This run uses the IHP SG13G2 PDK with a modified .lib file. The gates' delay, capacitance and power values were changed, so the results differ from those of the original IHP SG13G2. The other PDK files (.lef, .gds, wire RC) are unchanged.

===== src/rtl/dmem_readback_engine.sv =====
// dmem_readback_engine: walks a contiguous block of data memory from one start
// command and streams each word out over a valid/ready interface. A credit-gated
// issue stage keeps every outstanding read guaranteed a slot in the output FIFO,
// so memory read latency and consumer backpressure never lose a word.
module dmem_readback_engine #(
  parameter int unsigned DATA_WIDTH  = 32,
  parameter int unsigned ADDR_WIDTH  = 32,
  parameter int unsigned WORD_BYTES  = 4,
  parameter int unsigned CNT_WIDTH   = 8,
  parameter int unsigned MEM_LATENCY = 1,
  parameter int unsigned FIFO_DEPTH  = 4
) (
  input  logic                  clk,
  input  logic                  reset,
  input  logic                  start,
  input  logic [ADDR_WIDTH-1:0] base_addr,
  input  logic [CNT_WIDTH-1:0]  word_count,
  input  logic                  descend,
  input  logic                  abort,
  output logic                  mem_enable,
  output logic [ADDR_WIDTH-1:0] mem_address,
  input  logic [DATA_WIDTH-1:0] mem_read_data,
  output logic                  out_valid,
  input  logic                  out_ready,
  output logic [DATA_WIDTH-1:0] out_data,
  output logic [CNT_WIDTH-1:0]  out_index,
  output logic                  busy,
  output logic                  done,
  output logic                  error
);

  localparam int unsigned PTR_W = $clog2(FIFO_DEPTH);
  localparam int unsigned OCC_W = PTR_W + 1;
  localparam int unsigned INF_W = $clog2(MEM_LATENCY + 2);
  localparam int unsigned SUM_W = ((OCC_W > INF_W) ? OCC_W : INF_W) + 1;
  localparam logic [ADDR_WIDTH-1:0] STRIDE     = ADDR_WIDTH'(WORD_BYTES);
  localparam logic [ADDR_WIDTH-1:0] ALIGN_MASK = ADDR_WIDTH'(WORD_BYTES - 1);

  typedef enum logic [1:0] {
    S_IDLE  = 2'd0,
    S_ISSUE = 2'd1,
    S_DRAIN = 2'd2,
    S_DONE  = 2'd3
  } state_t;

  state_t                state_q, state_d;
  logic [CNT_WIDTH-1:0]  cnt_q;
  logic [CNT_WIDTH-1:0]  issued_q;
  logic [CNT_WIDTH-1:0]  accepted_q;
  logic                  desc_q;
  logic [ADDR_WIDTH-1:0] cur_addr_q;
  logic [CNT_WIDTH-1:0]  mem_index_q;

  logic                  vld_pipe [MEM_LATENCY];
  logic [CNT_WIDTH-1:0]  idx_pipe [MEM_LATENCY];

  logic [DATA_WIDTH-1:0] fifo_data [FIFO_DEPTH];
  logic [CNT_WIDTH-1:0]  fifo_idx  [FIFO_DEPTH];
  logic [PTR_W-1:0]      wr_ptr, rd_ptr;
  logic [OCC_W-1:0]      occ;

  logic [INF_W-1:0]      in_flight;
  logic                  credit_c;
  logic                  push_c, pop_c;
  logic                  issue_c, start_ok_c, start_bad_c, kill_c;
  logic [ADDR_WIDTH-1:0] issue_addr_c, next_addr_c;
  logic                  issue_desc_c;
  logic [CNT_WIDTH-1:0]  issue_idx_c;

  // FIFO head is presented first-word-fall-through; outputs read 0 when empty
  assign out_valid = (occ != '0);
  assign out_data  = out_valid ? fifo_data[rd_ptr] : '0;
  assign out_index = out_valid ? fifo_idx[rd_ptr]  : '0;
  assign pop_c     = out_valid & out_ready;
  assign push_c    = vld_pipe[MEM_LATENCY-1];

  // Reads outstanding: the request on the port now plus tags still in the pipe
  always_comb begin
    in_flight = INF_W'(mem_enable);
    for (int i = 0; i < int'(MEM_LATENCY); i++) begin
      in_flight = in_flight + INF_W'(vld_pipe[i]);
    end
  end

  // Issue only if the word is guaranteed a FIFO slot when it returns
  assign credit_c = (SUM_W'(occ) + SUM_W'(in_flight)) < SUM_W'(FIFO_DEPTH);

  // Next-state and per-cycle control decisions
  always_comb begin
    state_d     = state_q;
    issue_c     = 1'b0;
    start_ok_c  = 1'b0;
    start_bad_c = 1'b0;
    kill_c      = 1'b0;
    case (state_q)
      S_IDLE: begin
        if (start && !abort) begin
          if ((word_count == '0) || ((base_addr & ALIGN_MASK) != '0)) begin
            start_bad_c = 1'b1;
          end else begin
            start_ok_c = 1'b1;
            issue_c    = 1'b1;
            state_d    = S_ISSUE;
          end
        end
      end
      S_ISSUE: begin
        if (abort) begin
          kill_c = 1'b1;
        end else if (issued_q == cnt_q) begin
          state_d = S_DRAIN;
        end else if (credit_c) begin
          issue_c = 1'b1;
        end
      end
      S_DRAIN: begin
        if (abort) begin
          kill_c = 1'b1;
        end else if ((in_flight == '0) && (occ == '0) && (accepted_q == cnt_q)) begin
          state_d = S_DONE;
        end
      end
      S_DONE: begin
        kill_c  = abort;
        state_d = S_IDLE;
      end
      default: state_d = S_IDLE;
    endcase
    if (kill_c) begin
      state_d = S_IDLE;
    end
  end

  // The first word is issued straight from the start command to save a cycle
  always_comb begin
    issue_addr_c = start_ok_c ? base_addr : cur_addr_q;
    issue_desc_c = start_ok_c ? descend : desc_q;
    issue_idx_c  = start_ok_c ? '0 : issued_q;
    next_addr_c  = issue_desc_c ? (issue_addr_c - STRIDE) : (issue_addr_c + STRIDE);
  end

  // State register and burst bookkeeping
  always_ff @(posedge clk or negedge reset) begin
    if (!reset) begin
      state_q    <= S_IDLE;
      cnt_q      <= '0;
      desc_q     <= 1'b0;
      cur_addr_q <= '0;
      issued_q   <= '0;
      accepted_q <= '0;
    end else begin
      state_q <= state_d;
      if (start_ok_c) begin
        cnt_q      <= word_count;
        desc_q     <= descend;
        accepted_q <= '0;
      end else if (pop_c) begin
        accepted_q <= accepted_q + CNT_WIDTH'(1);
      end
      if (issue_c) begin
        cur_addr_q <= next_addr_c;
        issued_q   <= issue_idx_c + CNT_WIDTH'(1);
      end
    end
  end

  // Registered read request port; address holds between requests
  always_ff @(posedge clk or negedge reset) begin
    if (!reset) begin
      mem_enable  <= 1'b0;
      mem_address <= '0;
      mem_index_q <= '0;
    end else begin
      mem_enable <= issue_c;
      if (issue_c) begin
        mem_address <= issue_addr_c;
        mem_index_q <= issue_idx_c;
      end
    end
  end

  // Return tag pipe tracks which cycle's mem_read_data belongs to which word
  always_ff @(posedge clk or negedge reset) begin
    if (!reset) begin
      for (int i = 0; i < int'(MEM_LATENCY); i++) begin
        vld_pipe[i] <= 1'b0;
        idx_pipe[i] <= '0;
      end
    end else if (kill_c) begin
      for (int i = 0; i < int'(MEM_LATENCY); i++) begin
        vld_pipe[i] <= 1'b0;
      end
    end else begin
      vld_pipe[0] <= mem_enable;
      idx_pipe[0] <= mem_index_q;
      for (int i = 1; i < int'(MEM_LATENCY); i++) begin
        vld_pipe[i] <= vld_pipe[i-1];
        idx_pipe[i] <= idx_pipe[i-1];
      end
    end
  end

  // FIFO pointers and occupancy; abort flushes
  always_ff @(posedge clk or negedge reset) begin
    if (!reset) begin
      wr_ptr <= '0;
      rd_ptr <= '0;
      occ    <= '0;
    end else if (kill_c) begin
      wr_ptr <= '0;
      rd_ptr <= '0;
      occ    <= '0;
    end else begin
      if (push_c) begin
        wr_ptr <= wr_ptr + PTR_W'(1);
      end
      if (pop_c) begin
        rd_ptr <= rd_ptr + PTR_W'(1);
      end
      occ <= occ + OCC_W'(push_c) - OCC_W'(pop_c);
    end
  end

  // FIFO storage; contents are don't-care until occupancy covers them
  always_ff @(posedge clk) begin
    if (push_c && !kill_c) begin
      fifo_data[wr_ptr] <= mem_read_data;
      fifo_idx[wr_ptr]  <= idx_pipe[MEM_LATENCY-1];
    end
  end

  // Status outputs follow the state being entered
  always_ff @(posedge clk or negedge reset) begin
    if (!reset) begin
      busy  <= 1'b0;
      done  <= 1'b0;
      error <= 1'b0;
    end else begin
      busy  <= (state_d == S_ISSUE) || (state_d == S_DRAIN);
      done  <= (state_d == S_DONE);
      error <= start_bad_c;
    end
  end

endmodule


===== config.mk =====
export PLATFORM = ihp-sg13g2
export DESIGN_NAME = dmem_readback_engine
export DESIGN_NICKNAME = d
export VERILOG_FILES = /design/src/rtl/dmem_readback_engine.sv
export SDC_FILE = /design/constraint.sdc
export NUM_CORES = 1
export LEC_CHECK = 0
export BUFFER_PORTS_ARGS = -buffer_cell sg13g2_buf_2
export CAP_MARGIN = 20
export CORE_ASPECT_RATIO = 1.1
export CORE_MARGIN = 20
export CORE_UTILIZATION = 30
export CTS_CLUSTER_DIAMETER = 100
export CTS_CLUSTER_SIZE = 5
export DETAILED_ROUTE_END_ITERATION = 6
export LIB_FILES = /design/modified/sg13g2_stdcell_typ_1p20V_25C.lib
export SYNTH_ARGS = -nofsm -noshare
export SYNTH_HDL_FRONTEND = slang
export SYNTH_SLANG_ARGS = --single-unit

===== constraint.sdc =====
create_clock -name clk -period 6.2 [get_ports clk]
set_input_delay 1.24 -clock clk [delete_from_list [all_inputs] [get_ports clk]]
set_output_delay 1.24 -clock clk [all_outputs]
set_load 0.01 [all_outputs]

===== ihp-sg13g2_excerpts/config.mk =====
# Some lines of ihp-sg13g2/config.mk
# The design's config.mk overrides what is set with ?=.
export DONT_USE_CELLS += \
sg13g2_lgcp_1 \
sg13g2_sighold \
sg13g2_slgcp_1 \
sg13g2_dfrbp_2
export MIN_ROUTING_LAYER    ?= Metal2
export MAX_ROUTING_LAYER    ?= Metal5

===== ihp-sg13g2_excerpts/tech.lef =====
# Some lines of ihp-sg13g2/lef/sg13g2_tech.lef
LAYER Metal2
  TYPE ROUTING ;
  DIRECTION VERTICAL ;
  PITCH 0.48 ;
  WIDTH 0.20 ;
END Metal2
LAYER Metal3
  TYPE ROUTING ;
  DIRECTION HORIZONTAL ;
  PITCH 0.42 ;
  WIDTH 0.20 ;
END Metal3
LAYER Metal4
  TYPE ROUTING ;
  DIRECTION VERTICAL ;
  PITCH 0.48 ;
  WIDTH 0.20 ;
END Metal4
LAYER Metal5
  TYPE ROUTING ;
  DIRECTION HORIZONTAL ;
  PITCH 0.42 ;
  WIDTH 0.20 ;
END Metal5
# Some lines of ihp-sg13g2/lef/sg13g2_stdcell.lef
SITE CoreSite
  CLASS CORE ;
  SIZE 0.48 BY 3.78 ;
END CoreSite

===== ihp-sg13g2_excerpts/setRC.tcl =====
# Some lines of ihp-sg13g2/setRC.tcl
# kohm/um and pF/um, for estimates until the routed wires are extracted.
set_layer_rc -layer Metal2 -resistance 2.53519E-03 -capacitance 1.69121E-04
set_layer_rc -layer Metal3 -resistance 1.54329E-03 -capacitance 1.82832E-04
set_layer_rc -layer Metal4 -resistance 6.31424E-04 -capacitance 1.66454E-04
set_layer_rc -layer Metal5 -resistance 6.84051E-04 -capacitance 8.57431E-05
set_wire_rc -signal -resistance 2.07259E-03 -capacitance 1.73072E-04
set_wire_rc -clock -resistance 2.48603E-03 -capacitance 1.44812E-04

===== ihp-sg13g2_excerpts/modified/cells.lib =====
/* modified .lib (not the original values) */
/* An excerpt, not the whole library; the values are the modified ones that the flow read. It holds,
   for a selection of cell families, the type with the most instances after synthesis of run 1. It
   also covers part of the worst setup path after synthesis of run 1. Some of that path's arcs have
   their delay table, with only the index points near the path's slews and loads. Where several
   tables fit an arc's edges, the slowest sets its delay; tables that set no delay on this path are
   left out. The other tables are samples, cut to their first index points. Other cells, attributes
   and tables are omitted. */
/* /design/modified/sg13g2_stdcell_typ_1p20V_25C.lib (modified) */
library (sg13g2_stdcell_typ_1p20V_25C) {
  delay_model : table_lookup;
  capacitive_load_unit (1,pf);
  leakage_power_unit : "1pW";
  time_unit : "1ns";
  voltage_unit : "1V";
  input_threshold_pct_fall : 50;
  input_threshold_pct_rise : 50;
  nom_voltage : 1.2;
  output_threshold_pct_fall : 50;
  output_threshold_pct_rise : 50;
  slew_lower_threshold_pct_fall : 20;
  slew_lower_threshold_pct_rise : 20;
  slew_upper_threshold_pct_fall : 80;
  slew_upper_threshold_pct_rise : 80;
  power_lut_template (POWER_7x7ds1) {
    variable_1 : input_transition_time;
    variable_2 : total_output_net_capacitance;
  }
  lu_table_template (TIMING_DELAY_7x7ds1) {
    variable_1 : input_net_transition;
    variable_2 : total_output_net_capacitance;
  }
  power_lut_template (passive_POWER_7x1ds1) {
    variable_1 : input_transition_time;
  }
  cell (sg13g2_a21o_1) {
    area : 12.7008;
    pin (X) {
      direction : "output";
      function : "((A1*A2)+B1)";
      max_capacitance : 0.3;
      timing () {
        related_pin : "B1";
        timing_sense : positive_unate;
        timing_type : combinational;
        when : "(A1 * !A2)";
        cell_fall (TIMING_DELAY_7x7ds1) {
          index_1 ("0.0186, 0.0966, 0.174");
          index_2 ("0.001, 0.0234");
          values ( \
            "0.0955486, 0.164038", \
            "0.129903, 0.198787", \
            "0.154927, 0.225422" \
          );
        }
      }
    }
    pin (A1) {
      direction : "input";
      capacitance : 0.00369591;
    }
    pin (A2) {
      direction : "input";
      capacitance : 0.00381798;
    }
    pin (B1) {
      direction : "input";
      capacitance : 0.00357902;
    }
  }
  cell (sg13g2_a21oi_1) {
    area : 9.072;
    cell_leakage_power : 199.19;
    pin (Y) {
      direction : "output";
      function : "!((A1*A2)+B1)";
      max_capacitance : 0.3;
    }
    pin (A1) {
      direction : "input";
      capacitance : 0.00409893;
    }
    pin (A2) {
      direction : "input";
      capacitance : 0.00414731;
    }
    pin (B1) {
      direction : "input";
      capacitance : 0.00391447;
    }
  }
  cell (sg13g2_and2_1) {
    area : 9.072;
    cell_leakage_power : 238.065;
    pin (X) {
      direction : "output";
      function : "(A*B)";
      max_capacitance : 0.3;
      timing () {
        related_pin : "A";
        timing_sense : positive_unate;
        timing_type : combinational;
        cell_rise (TIMING_DELAY_7x7ds1) {
          index_1 ("0.0186, 0.0966, 0.174");
          index_2 ("0.001, 0.0234, 0.039");
          values ( \
            "0.0914905, 0.186413, 0.246723", \
            "0.135912, 0.232178, 0.292383", \
            "0.165063, 0.262469, 0.322986" \
          );
        }
      }
    }
    pin (A) {
      direction : "input";
      capacitance : 0.00315277;
    }
    pin (B) {
      direction : "input";
      capacitance : 0.00314479;
    }
  }
  cell (sg13g2_buf_1) {
    area : 7.2576;
    cell_leakage_power : 122.452;
    pin (X) {
      direction : "output";
      function : "A";
      max_capacitance : 0.3;
    }
    pin (A) {
      direction : "input";
      capacitance : 0.00310084;
    }
  }
  cell (sg13g2_buf_8) {
    area : 23.5872;
    pin (X) {
      direction : "output";
      function : "A";
      max_capacitance : 2.4;
      timing () {
        related_pin : "A";
        timing_sense : positive_unate;
        timing_type : combinational;
        cell_fall (TIMING_DELAY_7x7ds1) {
          index_1 ("0.0186, 0.0966");
          index_2 ("0.001, 0.1872");
          values ( \
            "0.0706057, 0.144014", \
            "0.112222, 0.186985" \
          );
        }
      }
    }
    pin (A) {
      direction : "input";
      capacitance : 0.0117351;
    }
  }
  cell (sg13g2_dfrbpq_1) {
    area : 48.9888;
    cell_leakage_power : 663.671;
    pin (Q) {
      direction : "output";
      function : "IQ";
      max_capacitance : 0.3;
      timing () {
        related_pin : "CLK";
        timing_sense : non_unate;
        timing_type : rising_edge;
        cell_rise (TIMING_DELAY_7x7ds1) {
          index_1 ("0.0186, 0.0966, 0.174");
          index_2 ("0.001, 0.0234");
          values ( \
            "0.296993, 0.420956", \
            "0.368378, 0.493434", \
            "0.417149, 0.541975" \
          );
        }
      }
    }
    pin (CLK) {
      direction : "input";
      capacitance : 0.00282507;
      internal_power () {
        rise_power (passive_POWER_7x1ds1) {
          index_1 ("0.0186, 0.0966, 0.174");
          values ( \
            "0.00773276, 0.00746235, 0.00748083" \
          );
        }
      }
    }
    pin (D) {
      direction : "input";
      capacitance : 0.00144801;
    }
    pin (RESET_B) {
      direction : "input";
      capacitance : 0.00518839;
    }
    ff (IQ,IQN) {
      clear : "RESET_B'";
      clocked_on : "CLK";
      next_state : "D";
    }
  }
  cell (sg13g2_inv_1) {
    area : 5.4432;
    cell_leakage_power : 70.5636;
    pin (Y) {
      direction : "output";
      function : "!(A)";
      max_capacitance : 0.3;
      timing () {
        related_pin : "A";
        timing_sense : negative_unate;
        timing_type : combinational;
        cell_rise (TIMING_DELAY_7x7ds1) {
          index_1 ("0.0186, 0.0966, 0.174");
          index_2 ("0.001, 0.0234");
          values ( \
            "0.0292019, 0.120554", \
            "0.0565634, 0.180878", \
            "0.0702322, 0.228663" \
          );
        }
      }
    }
    pin (A) {
      direction : "input";
      capacitance : 0.0026954;
    }
  }
  cell (sg13g2_mux2_1) {
    area : 18.144;
    cell_leakage_power : 298.07;
    pin (X) {
      direction : "output";
      function : "(!S*A0)+(S*A1)";
      max_capacitance : 0.3;
      internal_power () {
        related_pin : "S";
        rise_power (POWER_7x7ds1) {
          index_1 ("0.0186, 0.0966");
          index_2 ("0.001, 0.0234, 0.039");
          values ( \
            "0.00662604, 0.00690388, 0.00692396", \
            "0.00655936, 0.00682311, 0.00686574" \
          );
        }
      }
    }
    pin (A0) {
      direction : "input";
      capacitance : 0.00347569;
    }
    pin (A1) {
      direction : "input";
      capacitance : 0.00360576;
    }
    pin (S) {
      direction : "input";
      capacitance : 0.00631289;
    }
  }
  cell (sg13g2_mux2_2) {
    area : 19.9584;
    pin (X) {
      direction : "output";
      function : "(!S*A0)+(S*A1)";
      max_capacitance : 0.6;
      timing () {
        related_pin : "S";
        timing_sense : negative_unate;
        timing_type : combinational;
        when : "(A0 * !A1)";
        cell_fall (TIMING_DELAY_7x7ds1) {
          index_1 ("0.0966, 0.174, 0.3294, 0.6408");
          index_2 ("0.001, 0.0468");
          values ( \
            "0.228114, 0.321152", \
            "0.253256, 0.346066", \
            "0.289414, 0.382171", \
            "0.342188, 0.434771" \
          );
        }
      }
    }
    pin (A0) {
      direction : "input";
      capacitance : 0.0034651;
    }
    pin (A1) {
      direction : "input";
      capacitance : 0.00359409;
    }
    pin (S) {
      direction : "input";
      capacitance : 0.00630273;
    }
  }
  cell (sg13g2_nand2_1) {
    area : 7.2576;
    cell_leakage_power : 130.805;
    pin (Y) {
      direction : "output";
      function : "!(A*B)";
      max_capacitance : 0.3;
    }
    pin (A) {
      direction : "input";
      capacitance : 0.00268391;
    }
    pin (B) {
      direction : "input";
      capacitance : 0.00276965;
    }
  }
  cell (sg13g2_nand2_2) {
    area : 10.8864;
    pin (Y) {
      direction : "output";
      function : "!(A*B)";
      max_capacitance : 0.6;
      timing () {
        related_pin : "B";
        timing_sense : negative_unate;
        timing_type : combinational;
        cell_rise (TIMING_DELAY_7x7ds1) {
          index_1 ("0.0186, 0.0966");
          index_2 ("0.001, 0.0468, 0.078");
          values ( \
            "0.0300275, 0.110196, 0.163216", \
            "0.0595027, 0.162875, 0.217514" \
          );
        }
      }
    }
    pin (A) {
      direction : "input";
      capacitance : 0.00520021;
    }
    pin (B) {
      direction : "input";
      capacitance : 0.00531321;
    }
  }
  cell (sg13g2_nor2_1) {
    area : 7.2576;
    cell_leakage_power : 153.408;
    pin (Y) {
      direction : "output";
      function : "!(A+B)";
      max_capacitance : 0.3;
      timing () {
        related_pin : "A";
        timing_sense : negative_unate;
        timing_type : combinational;
        cell_rise (TIMING_DELAY_7x7ds1) {
          index_1 ("0.0186, 0.0966");
          index_2 ("0.001, 0.0234");
          values ( \
            "0.0440453, 0.181563", \
            "0.0688911, 0.214242" \
          );
        }
      }
    }
    pin (A) {
      direction : "input";
      capacitance : 0.00361841;
    }
    pin (B) {
      direction : "input";
      capacitance : 0.00347368;
    }
  }
  cell (sg13g2_o21ai_1) {
    area : 9.072;
    cell_leakage_power : 220.354;
    pin (Y) {
      direction : "output";
      function : "!((A1+A2)*B1)";
      max_capacitance : 0.3;
      timing () {
        related_pin : "A1";
        timing_sense : negative_unate;
        timing_type : combinational;
        cell_rise (TIMING_DELAY_7x7ds1) {
          index_1 ("0.0186, 0.0966");
          index_2 ("0.001, 0.0234");
          values ( \
            "0.0688467, 0.230336", \
            "0.0982087, 0.263713" \
          );
        }
      }
    }
    pin (A1) {
      direction : "input";
      capacitance : 0.00458531;
    }
    pin (A2) {
      direction : "input";
      capacitance : 0.00454322;
    }
    pin (B1) {
      direction : "input";
      capacitance : 0.0043651;
    }
  }
  cell (sg13g2_or2_1) {
    area : 9.072;
    cell_leakage_power : 128.682;
    pin (X) {
      direction : "output";
      function : "(A+B)";
      max_capacitance : 0.3;
      timing () {
        related_pin : "A";
        timing_sense : positive_unate;
        timing_type : combinational;
        cell_fall (TIMING_DELAY_7x7ds1) {
          index_1 ("0.0186, 0.0966");
          index_2 ("0.001, 0.0234");
          values ( \
            "0.153002, 0.25967", \
            "0.201445, 0.309471" \
          );
        }
      }
    }
    pin (A) {
      direction : "input";
      capacitance : 0.00266625;
    }
    pin (B) {
      direction : "input";
      capacitance : 0.00248089;
    }
  }
  cell (sg13g2_tiehi) {
    area : 7.2576;
    cell_leakage_power : 111.487;
    pin (L_HI) {
      direction : "output";
      function : "1";
    }
  }
  cell (sg13g2_xnor2_1) {
    area : 14.5152;
    cell_leakage_power : 333.052;
    pin (Y) {
      direction : "output";
      function : "!(A^B)";
      max_capacitance : 0.3;
      internal_power () {
        related_pin : "B";
        rise_power (POWER_7x7ds1) {
          index_1 ("0.0186, 0.0966, 0.174");
          index_2 ("0.001, 0.0234, 0.039");
          values ( \
            "0.00572736, 0.00570355, 0.00557361", \
            "0.00548458, 0.00559809, 0.0055705", \
            "0.0054886, 0.00560812, 0.00556853" \
          );
        }
      }
    }
    pin (A) {
      direction : "input";
      capacitance : 0.00798294;
    }
    pin (B) {
      direction : "input";
      capacitance : 0.0072254;
    }
  }
  cell (sg13g2_xor2_1) {
    area : 14.5152;
    pin (X) {
      direction : "output";
      function : "(A^B)";
      max_capacitance : 0.3;
      timing () {
        related_pin : "B";
        timing_sense : positive_unate;
        timing_type : combinational;
        when : "!A";
        cell_rise (TIMING_DELAY_7x7ds1) {
          index_1 ("0.0186, 0.0966");
          index_2 ("0.001, 0.0234, 0.039");
          values ( \
            "0.115283, 0.313154, 0.450014", \
            "0.163511, 0.364727, 0.502747" \
          );
        }
      }
    }
    pin (A) {
      direction : "input";
      capacitance : 0.00815828;
    }
    pin (B) {
      direction : "input";
      capacitance : 0.00729257;
    }
  }
}

The following results are with the modified .lib, not the original.
* Cells and area after synthesis of run 1, for the excerpt's cell types *
instances and area
  cell                           number  area (um^2)
  dfrbpq_1                       277     13569.9
  mux2_1                         201     3646.9
  nor2_1                         101     733.0
  a21oi_1                        82      743.9
  and2_1                         76      689.5
  buf_1                          76      551.6
  nand2_1                        73      529.8
  o21ai_1                        68      616.9
  xnor2_1                        52      754.8
  xor2_1                         33      479.0
  inv_1                          27      147.0
  a21o_1                         12      152.4
  or2_1                          7       63.5
  buf_8                          3       70.8
  mux2_2                         1       20.0
  nand2_2                        1       10.9
  tiehi                          1       7.3
  types not in the excerpt (21)  220     3490.5
  all cells                      1311    26277.5

* Slew, load and delay along the worst setup path after synthesis of run 1 *
No wires, ideal clock.

launch
  path type = input to register
  arrival at the input port = 1.2400 ns

arc by arc
  cell      timing arc  edges         input slew (ns)  load capacitance (pF)  cell delay (ns)
  or2_1     A to X      fall to fall  0.0000           0.0110                 0.1888
  a21o_1    B1 to X     fall to fall  0.0836           0.0115                 0.1566
  buf_8     A to X      fall to fall  0.0559           0.0383                 0.1054
  or4_1     C to X      fall to fall  0.0346           0.0040                 0.3021
  a221oi_1  B1 to Y     fall to rise  0.0757           0.0134                 0.2406
  nand4_1   A to Y      rise to fall  0.2485           0.0035                 0.1694
  buf_2     A to X      fall to fall  0.1368           0.0139                 0.1429
  a221oi_1  B1 to Y     fall to rise  0.0428           0.0139                 0.2334
  mux2_2    S to X      rise to fall  0.2564           0.0123                 0.2953
  nand2_2   B to Y      fall to rise  0.0600           0.0074                 0.0586
  xor2_1    B to X      rise to rise  0.0473           0.0042                 0.1616
  a21oi_1   A2 to Y     rise to fall  0.1180           0.0015                 0.0847

at the end point
  arrival time = 3.3794 ns
  data required time = 5.9484 ns
  setup slack = 2.5690 ns

The following results are with the modified .lib, not the original.
==> results of run 1 <==
power groups by stage:
stage / logic (mW) / registers [mW] / clock network [mW]
final: 1.52 / 2.63 / 2.54
after global routing: 1.67 / 2.68 / 2.64
after CTS: 1.53 / 2.63 / 2.56
after detailed placement: 1.52 / 2.64 / 0
after global placement: 1.50 / 2.62 / 0
after floorplan: 1.06 / 2.53 / 0
final cells by class:
type	instances	area, µm²
Fill cell	5236	53700
Sequential cell	277	13600
Multi-Input combinational cell	910	11800
Clock buffer	83	3690
Timing Repair Buffer	268	2230
Tie cell	160	1160
Inverter	28	154
Clock inverter	2	21.8
layer usage:
metal / track usage (%) / wire length (µm) / vias to the layer above
Metal1: - / - / 5582
Metal2: 13.7 / 25100 / 5011
Metal3: 10.9 / 26600 / 243
Metal4: 0.0830 / 1530 / 4
Metal5: 0 / 11 / -
cell usage in the layout (no fill, tap or decap), types with 10 or more instances in the layout:
cell	n
a221oi_1	12
and2_1	76
dfrbpq_1	277
nor3_1	19
mux4_1	40
o21ai_1	68
nor2_1	101
xnor2_1	52
buf_1	115
mux2_1	201
a21oi_1	82
nor4_1	20
nand2_1	73
nand3_1	32
buf_16	81
inv_1	27
xor2_1	33
buf_2	155
tiehi	160
nand4_1	21
and3_1	10
a22oi_1	12
a21o_1	12
registers in the layout, indices dropped and copies added, names as in the netlist:
register and count:
fifo_idx 32, busy 1, done 1, error 1
accepted_q 8, desc_q 1, cur_addr_q 32, mem_address 30
fifo_data 128, issued_q 8, mem_index_q 8, idx_pipe 8
state_q 2, wr_ptr 2, occ 3, mem_enable 1
cnt_q 8, rd_ptr 2, push_c 1
logic make-up (layout without fill, tap and decap cells):
kind of cell / after synthesis / after routing / share of synthesized area, %
buffers and inverters: 123 / 381 / 3.57
AO/OA/AOI/OAI: 188 / 188 / 7.03
flip-flops: 277 / 277 / 51.6
multiplexers: 242 / 242 / 19.8
AND/OR/NAND/NOR: 395 / 395 / 13.3
other: 1 / 160 / 0.0276
XOR/XNOR: 85 / 85 / 4.70
per-stage QoR:
stage	std cells	setup slack, ns	total power [mW]	area, µm²	utilization [%]
final	1728	2.02	6.69	32600	37.8
after floorplan	1470	2.57	3.60	27400	-
after global routing	1728	1.83	6.99	32600	37.8
after detailed placement	1643	1.73	4.16	28900	33.5
after global placement	1643	1.80	4.12	28900	33.5
after CTS	1728	2.07	6.72	32600	37.8
path summary, 6_finish.rpt:
check / cells after the start / from / slack [ns] / endpoint
setup / recovery: 15 / abort / 2.02 / cur_addr_q[26]
hold reg to reg: 1 / cur_addr_q[0] / 0.52 / cur_addr_q[0]
min in group asynchronous: 1 / reset / 1.25 / mem_address[24]
max in group asynchronous: 6 / reset / 3.50 / done
hold / removal: 1 / cur_addr_q[0] / 0.52 / cur_addr_q[0]
setup reg to reg: 14 / state_q[1] / 2.49 / cur_addr_q[26]
==> results.py, run 1 <==
metrics = {
    "cts": {
        "cts_buffers": 74,
        "cts_hold_buf": 0,
        "clockBufferDepth": 3,
        "cts.sink_count": 277,
        "ctsRootBufferMaster": "buf_16",
        "htreeDepth": 4,
        "clkSlewWorstSetupHoldPaths_ns": 0.02,
        "post-cts-setup-buffer-count": 0,
        "clk_latency_ns": 0.40,
        "cts_resized": 0,
        "cts_tree": "built",
    },
    "power": {
        "powerDensity_mw_per_mm2": 205,
        "internal-power_mw": 4.71,
        "power.net_switching_mw": 1.97,
        "p_sw_share_pct": 29.4,
        "p_leak_nw": 6620,
        "p_clk_share_pct": 38.0,
        "pwr-share-seq_pct": 39.3,
        "vdd_drop_max_v": 0.00388,
        "pwr-share-comb_pct": 22.7,
    },
    "setup_path": {
        "crit_family": "simple AND/OR/NAND/NOR gates",
        "critical_path.cell_chain": "buf_2, nor2_2, nand3b_1, nor2_1, buf_1, buf_1, buf_1, buf_1, and2_1, nor2_1, nor2_1, mux2_2, nand2_2, xor2_1, a21oi_1",
        "end_kind": "register",
        "startpoint_type": "input pin",
        "required_ns": 6.35,
        "cpMostUsedCell": "buf_1",
        "critPathMaxFanout": 8,
        "critPathKind": "input pin to register",
        "max_stage_delay_ns": 0.45,
        "cp.arrival_ns": 4.32,
        "slowest_stage": "nand3b_1",
        "critPathBufInv": 5,
    },
    "drt": {
        "num_vias": 10840,
        "drcViolationCount": 0,
        "drtAntennaViolNets": 0,
        "first_pass_iters": 4,
        "finalWirelength_mm": 53.2,
        "routedWlPerCell_um": 30.8,
        "drt_iter0_markers": 537,
        "avgViaCountPerCell": 6.27,
    },
    "logic_synthesis": {
        "synth_top_cell_area_share_pct": 51.6,
        "synth-seq-cells": 277,
        "ys_seq_area_share_pct": 51.6,
        "synth_area_mm2": 0.0263,
        "synth_warnings": 1,
        "synth_most_common_cell": "dfrbpq_1",
        "syn_area_per_cell_um2": 20.0,
        "synth-main-ff-cell": "dfrbpq_1",
        "yosysUniqueCellTypes": 38,
        "synth_common_cells": "277 x dfrbpq_1, 201 x mux2_1, 101 x nor2_1",
        "synth_top_cell_by_area": "dfrbpq_1",
        "synthCells": 1311,
        "synthTopCellsByArea": "dfrbpq_1 52%, mux2_1 14%, mux4_1 5.8%",
    },
    "die": {
        "core_region_area_mm2": 0.0863,
        "tap_cells": 0,
        "dieArea_mm2": 0.113,
        "boundaryPins": 155,
        "fp-row-count": 81,
        "die_x_um": 322,
        "die_y_um": 350,
        "start_util_pct": 30.5,
    },
    "cells_and_area": {
        "antenna_cells": 0,
        "nNetsFinal": 1797,
        "drive_gt1_share_pct": 14.2,
        "area_growth_pct": 24.0,
    },
    "grt": {
        "gr-total-overflow": 0,
        "grt_max_degree": 17,
        "grt_first_pass_wirelength_mm": 81.6,
        "grt_pass1_vias": 11523,
        "track_usage_pct": 6.13,
        "antenna_found_initial": 0,
    },
    "sta": {
        "whs_ns": 0.523,
        "min_period_ns": 4.18,
        "period_share_pct": 67.4,
        "timing.fmax_mhz": 239,
        "skew_ns": 0.0242,
        "setup_violations": 0,
        "fanout_violations": 1,
        "tns_ns": 0,
        "worst_slew_pin_slew_ns": 0.995,
        "hold_viol": 0,
        "rsz0062_at_grt": "false",
        "slew_violations": 0,
        "slew_headroom_pct": 60.3,
    },
    "placed_design": {
        "portBuffers": 154,
        "gp_congestion": 0.535,
        "place_hpwl_mm": 41.0,
    },
    "job": {
        "maxCapViolCount": 0,
    },
    "outcome": {
        "violations": "max-fanout violations",
        "status": "complete, but fails checks",
    },
    "min_path": {
        "hp-class": "register to register",
    },
}
Power figures use the tool's default switching activity.
==> run 2: changes to the inputs <==
--- a/config.mk
+++ b/config.mk
@@ -5,6 +5,7 @@
 export SDC_FILE = /design/constraint.sdc
 export NUM_CORES = 1
 export LEC_CHECK = 0
+export ABC_AREA = 1
 export BUFFER_PORTS_ARGS = -buffer_cell sg13g2_buf_2
 export CAP_MARGIN = 20
 export CORE_ASPECT_RATIO = 1.1
==> constraint.sdc (replaced) <==
create_clock -name clk -period 4 [get_ports clk]
set_input_delay 0.8 -clock clk [delete_from_list [all_inputs] [get_ports clk]]
set_output_delay 0.8 -clock clk [all_outputs]
set_load 0.01 [all_outputs]
The following results are with the modified .lib, not the original.
==> results.py, run 2 <==
metrics = {
    "logic_synthesis": {
        "synth_top_cell_by_area": "dfrbpq_1",
        "synth_most_common_cell": "dfrbpq_1",
        "synth-main-ff-cell": "dfrbpq_1",
        "synthCells": 1675,
        "syn_area_per_cell_um2": 15.1,
        "synth_warnings": 1,
        "synthTopCellsByArea": "dfrbpq_1 54%, o21ai_1 9.8%, nand2_1 7.3%",
        "synth_common_cells": "277 x dfrbpq_1, 274 x o21ai_1, 255 x nand2_1",
        "ys_seq_area_share_pct": 53.5,
        "synth-seq-cells": 277,
        "yosysUniqueCellTypes": 32,
        "synth_area_mm2": 0.0254,
        "synth_top_cell_area_share_pct": 53.5,
    },
    "grt": {
        "gr-total-overflow": 0,
        "antenna_found_initial": 0,
        "track_usage_pct": 6.15,
        "grt_max_degree": 9,
        "grt_first_pass_wirelength_mm": 80.9,
        "grt_pass1_vias": 12506,
    },
    "cells_and_area": {
        "final_common_cell": "dfrbpq_1",
        "antenna_cells": 0,
        "fill_cells": 5217,
        "largest_reg_flops": 128,
        "multi_input_area_mm2": 0.0101,
        "largest-register": "fifo_data",
        "drive_gt1_share_pct": 12.2,
        "area_growth_pct": 25.5,
        "nNetsFinal": 2269,
        "seqCellArea_mm2": 0.0136,
        "mostFrequentLayoutCells": "276 x dfrbpq_1, 274 x o21ai_1, 254 x nand2_1, 238 x buf_1, 160 x tiehi",
        "largest_registers": "fifo_data x128, cur_addr_q x32, fifo_idx x32",
    },
    "setup_path": {
        "critPathKind": "input pin to register",
        "required_ns": 4.13,
        "startpoint": "base_addr[0]",
        "reg2reg_to": "cur_addr_q[31]",
        "end_kind": "register",
        "startpoint_type": "input pin",
        "reg2reg_slack_ns": 0.41,
        "cp.arrival_ns": 3.86,
        "r2r-start": "state_q[0]",
        "critPathMaxFanout": 8,
        "reg2reg_depth": 34,
    },
    "min_path": {
        "holdPathEnd": "cur_addr_q[0]",
        "hold_depth": 1,
        "hold_start": "cur_addr_q[0]",
        "hp-class": "register to register",
    },
    "sta": {
        "period_share_pct": 93.2,
        "fanout_violations": 0,
        "min_period_ns": 3.73,
        "skew_ns": 0.0128,
        "worst_slew_pin_slew_ns": 0.611,
        "slew_violations": 0,
        "rsz0062_at_grt": "false",
        "fin_ws_ns": 0.272,
        "setup_violations": 0,
        "timing.fmax_mhz": 268,
        "hold_viol": 0,
        "slew_headroom_pct": 75.6,
    },
    "drt": {
        "drtAntennaViolNets": 0,
        "wl_metal4_um": 570,
        "metal2_length_mm": 27.1,
        "finalWirelength_mm": 51.5,
        "avgViaCountPerCell": 5.43,
        "num_vias": 11908,
        "first_pass_iters": 4,
        "drt_iter0_markers": 416,
        "drcViolationCount": 0,
        "routedWlPerCell_um": 23.5,
        "route.metal3.wl_mm": 23.9,
    },
    "power": {
        "power.net_switching_mw": 4.07,
        "pwr-share-seq_pct": 36.8,
        "p_leak_nw": 6220,
        "internal-power_mw": 7.17,
        "powerDensity_mw_per_mm2": 353,
        "p_clk_share_pct": 29.0,
        "vdd_drop_max_v": 0.0117,
        "pwr-share-comb_pct": 34.3,
        "p_sw_share_pct": 36.2,
        "power_mw": 11.2,
    },
    "placed_design": {
        "place_hpwl_mm": 40.4,
        "pre_cts_ws_ns": -0.208,
        "gp_congestion": 0.546,
        "portBuffers": 154,
    },
    "job": {
        "maxCapViolCount": 0,
    },
    "die": {
        "die_y_um": 345,
        "core_region_area_mm2": 0.0827,
        "fp-row-count": 79,
        "dieArea_mm2": 0.109,
        "start_util_pct": 30.7,
        "boundaryPins": 155,
        "tap_cells": 0,
        "die_x_um": 317,
    },
    "cts": {
        "cts.sink_count": 277,
        "clk_latency_ns": 0.36,
        "cts_tree": "built",
        "cts_hold_buf": 0,
        "clockBufferDepth": 3,
        "ctsRootBufferMaster": "buf_16",
        "htreeDepth": 3,
        "clkSlewWorstSetupHoldPaths_ns": 0.03,
        "cts_buffers": 65,
    },
    "outcome": {
        "status": "completed",
    },
}
==> run 2: changes by cell type after synthesis, moves of 40 or more <==
cell      change
o21ai_1     +206
mux2_1      -194
nand2_1     +182
inv_1       +129
nand2b_1     +92
and2_1       -75
a21oi_1      +55
mux4_1       -40
==> run 2: what timing repair did <==
| item | 4_1_cts | 5_1_grt |
|---|---|---|
| endpoints found under the hold margin | 0 | 0 |
| setup buffers | 0 | 1 |
| endpoints found under the setup margin | 0 | 6 |
| resized for setup | 0 | 6 |
==> run 2: cell type report <==
cell class              count  area share [%]
flip-flops and latches    277            42.6
inverters                 157            2.69
multi-input cells        1135            31.8
repair buffers            395            9.93
tie cells                 160            3.65
clock buffers              66            9.29
clock inverters             1          0.0228
==> run 2: per-layer routing <==
layer,global-route usage (%),part of all wire [%]
Metal5,0,0
Metal4,0.0314,1.1
Metal3,10.5,46
Metal2,14.5,53
==> run 2: metrics by stage <==
step | setup TNS (ns) | area, µm² | utilization (%) | hold slack, ns | cells
5_1_grt | 0 | 31800 | 38.5 | 0.521 | 2191
2_1_floorplan | 0 | 26500 | - | 0.451 | 1834
3_3_place_gp | -0.207 | 28800 | 34.9 | 0.478 | 2123
6_report | 0 | 31800 | 38.5 | 0.497 | 2191
4_1_cts | 0 | 31800 | 38.4 | 0.501 | 2190
3_5_place_dp | -0.933 | 28800 | 34.9 | 0.486 | 2123
==> run 2: worst max path at each step <==
stage / end / slack [ns] / cells past startpoint
finish: cur_addr_q[30] / 0.27 / 26
global route: cur_addr_q[31] / 0.002 / 34
CTS: cur_addr_q[30] / 0.24 / 26
detailed placement: cur_addr_q[30] / -0.21 / 24
global placement: cur_addr_q[30] / -0.10 / 26
floorplan: cur_addr_q[25] / 0.18 / 30
==> run 2: power by group through the flow <==
stage               registers, mW  logic, mW  clock network, mW
CTS                          4.14       3.89               3.29
detailed placement           4.15       3.86                  0
global placement             4.13       3.78                  0
global route                 4.22       4.36               3.41
floorplan                    4.04       2.52                  0
finish                       4.13       3.85               3.26
==> run 2: worst max-delay path, cell delays in order <==
cell and delay, ns:
buf_2 0.06, nor2_1 0.09, nor2b_2 0.15, buf_1 0.14, nand3_1 0.12, nand2_1 0.19
buf_1 0.21, buf_1 0.32, xnor2_1 0.29, buf_1 0.16, nand2_1 0.08, o21ai_1 0.18
nand2_2 0.11, nand2_2 0.07, a21o_2 0.13, nand2_2 0.06, nand2_2 0.05, nand3_1 0.11
nand2_2 0.08, nand2_2 0.06, nand2b_2 0.06, nand2_2 0.07, nand2_1 0.05, nand2_1 0.06
nand3_1 0.06, nand2_1 0.07
==> run 2: cells by family after synthesis <==
logic type	count (synthesis)	synth area share, %
and+or+nand+nor	647	20.7
buffers and inverters	262	6.63
muxes	7	0.501
xor gates and xnor gates	58	3.32
DFF	277	53.5
AOI/OAI and AO/OA	423	15.3
other	1	0.0286
==> run 3: changes to the inputs <==
--- a/config.mk
+++ b/config.mk
@@ -5,16 +5,16 @@
 export SDC_FILE = /design/constraint.sdc
 export NUM_CORES = 1
 export LEC_CHECK = 0
-export ABC_AREA = 1
 export BUFFER_PORTS_ARGS = -buffer_cell sg13g2_buf_2
 export CAP_MARGIN = 20
 export CORE_ASPECT_RATIO = 1.1
 export CORE_MARGIN = 20
-export CORE_UTILIZATION = 30
+export CORE_UTILIZATION = 59
 export CTS_CLUSTER_DIAMETER = 100
 export CTS_CLUSTER_SIZE = 5
 export DETAILED_ROUTE_END_ITERATION = 6
 export LIB_FILES = /design/modified/sg13g2_stdcell_typ_1p20V_25C.lib
+export PLACE_DENSITY = 0.82
 export SYNTH_ARGS = -nofsm -noshare
 export SYNTH_HDL_FRONTEND = slang
 export SYNTH_SLANG_ARGS = --single-unit
The following results are with the modified .lib, not the original.
==> results.py, run 3 (synthesis results as in run 1) <==
metrics = {
    "cells_and_area": {
        "post-route-util_pct": 73.5,
        "drive_gt1_share_pct": 14.1,
        "mostFrequentLayoutCells": "277 x dfrbpq_1, 201 x mux2_1, 166 x buf_2, 160 x tiehi, 113 x buf_1",
        "stdcell_count": 1722,
        "largest_registers": "fifo_data x128, cur_addr_q x32, fifo_idx x32",
        "largest-register": "fifo_data",
        "nNetsFinal": 1801,
        "area_growth_pct": 20.9,
        "final_common_cell": "dfrbpq_1",
        "largest_reg_flops": 128,
        "antenna_cells": 0,
    },
    "setup_path": {
        "critPathKind": "input pin to register",
        "critPathMaxFanout": 8,
        "cp.arrival_ns": 3.59,
        "startpoint_type": "input pin",
        "end_kind": "register",
        "required_ns": 4.18,
    },
    "grt": {
        "antenna_found_initial": 0,
        "grt_pass1_vias": 11428,
        "track_usage_pct": 10.7,
        "grt_first_pass_wirelength_mm": 80.5,
        "grt_max_degree": 9,
        "gr-total-overflow": 0,
    },
    "cts": {
        "post-cts-setup-buffer-count": 0,
        "cts.sink_count": 277,
        "cts_buffers": 65,
        "cts_resized": 0,
        "clk_latency_ns": 0.43,
        "clkSlewWorstSetupHoldPaths_ns": 0.03,
        "htreeDepth": 3,
        "clockBufferDepth": 3,
        "cts_hold_buf": 0,
        "ctsRootBufferMaster": "buf_8",
        "cts_tree": "built",
    },
    "die": {
        "fp-row-count": 57,
        "dieArea_mm2": 0.0630,
        "core_region_area_mm2": 0.0432,
        "start_util_pct": 60.8,
        "boundaryPins": 155,
        "die_x_um": 241,
        "tap_cells": 0,
        "die_y_um": 261,
    },
    "power": {
        "vdd_drop_max_v": 0.00767,
        "powerDensity_mw_per_mm2": 299,
        "p_leak_nw": 1630,
    },
    "drt": {
        "num_vias": 11165,
        "drtAntennaViolNets": 0,
        "drcViolationCount": 0,
        "first_pass_iters": 5,
        "wl_metal4_mm": 1.83,
        "avgViaCountPerCell": 6.48,
        "highest-signal-layer": "Metal5",
        "routedWlPerCell_um": 30.2,
        "metal2_length_mm": 28.7,
        "finalWirelength_mm": 52.0,
        "route.metal3.wl_mm": 21.4,
        "drt_iter0_markers": 687,
    },
    "job": {
        "maxCapViolCount": 0,
    },
    "sta": {
        "slew_violations": 0,
        "slew_headroom_pct": 73.3,
        "timing.fmax_mhz": 293,
        "min_period_ns": 3.41,
        "tns_ns": 0,
        "period_share_pct": 85.2,
        "hold_viol": 0,
        "fanout_violations": 0,
        "worst_slew_pin_slew_ns": 0.670,
        "skew_ns": 0.0171,
        "setup_violations": 0,
        "rsz0062_at_grt": "false",
    },
    "min_path": {
        "hp-class": "register to register",
    },
    "placed_design": {
        "gp_congestion": 0.531,
        "dp.cells": 1656,
        "portBuffers": 154,
        "place_hpwl_mm": 39.0,
    },
    "outcome": {
        "status": "completed",
    },
}
[run 3: cell count changes in the layout (fill, tap and decap cells not counted), moves of 31 or more]
cell	change
nor2_1	-36
nand2b_1	-92
buf_1	-125
inv_1	-129
a21oi_1	-55
nand2_1	-181
mux4_1	+40
o21ai_1	-206
and2_1	+75
nand3_1	-31
mux2_1	+194
[run 3: routing by layer]
| metal | global-route usage (%) | up-vias |
|---|---|---|
| Metal5 | 0 | - |
| Metal4 | 0.0753 | 10 |
| Metal3 | 15.6 | 370 |
| Metal2 | 28.4 | 5217 |
| Metal1 | - | 5568 |
[run 3: metrics by stage]
step / total power [mW] / setup WS (ns) / instance area [µm²] / hold slack, ns
2_1_floorplan: 5.57 / 0.809 / 27400 / 0.478
3_3_place_gp: 6.34 / 0.343 / 29000 / 0.506
3_5_place_dp: 6.43 / 0.248 / 29000 / 0.516
4_1_cts: 9.52 / 0.655 / 31800 / 0.534
5_1_grt: 9.91 / 0.449 / 31800 / 0.553
6_report: 9.50 / 0.592 / 31800 / 0.531
[run 3: final timing paths]
| check | slack (ns) | end | depth (start not counted) | from |
|---|---|---|---|---|
| min in group asynchronous | 0.81 | cur_addr_q[26] | 1 | reset |
| setup / recovery | 0.59 | cur_addr_q[30] | 13 | word_count[2] |
| hold reg to reg | 0.53 | mem_address[20] | 2 | mem_address[20] |
| max in group asynchronous | 2.29 | accepted_q[5] | 4 | reset |
| hold / removal | 0.53 | mem_address[20] | 2 | mem_address[20] |
| setup reg to reg | 0.67 | cur_addr_q[26] | 10 | state_q[1] |
[run 3: report_power, final]
part	internal [mW]	switching (mW)
Sequential	3.55	0.528
Clock	1.96	1.08
Combinational	1.11	1.27
[run 3: layout make-up]
cell class                 count  area, µm²
sequential                   277      13600
multi-input combinational    910      11800
fill                        1705      11500
clock buffer                  65       2750
timing repair buffer         281       2360
tie                          160       1160
inverter                      28        154
clock inverter                 1       10.9
[run 3: worst max-delay path: stages]
cell and delay, ns:
buf_2 0.07, nor4_1 0.32, a21o_1 0.39, buf_2 0.24, buf_1 0.21, o21ai_1 0.13
a221oi_1 0.35, nand2_1 0.18, or2_1 0.25, a21oi_1 0.17, a22oi_1 0.16, xor2_1 0.21
a21oi_1 0.11
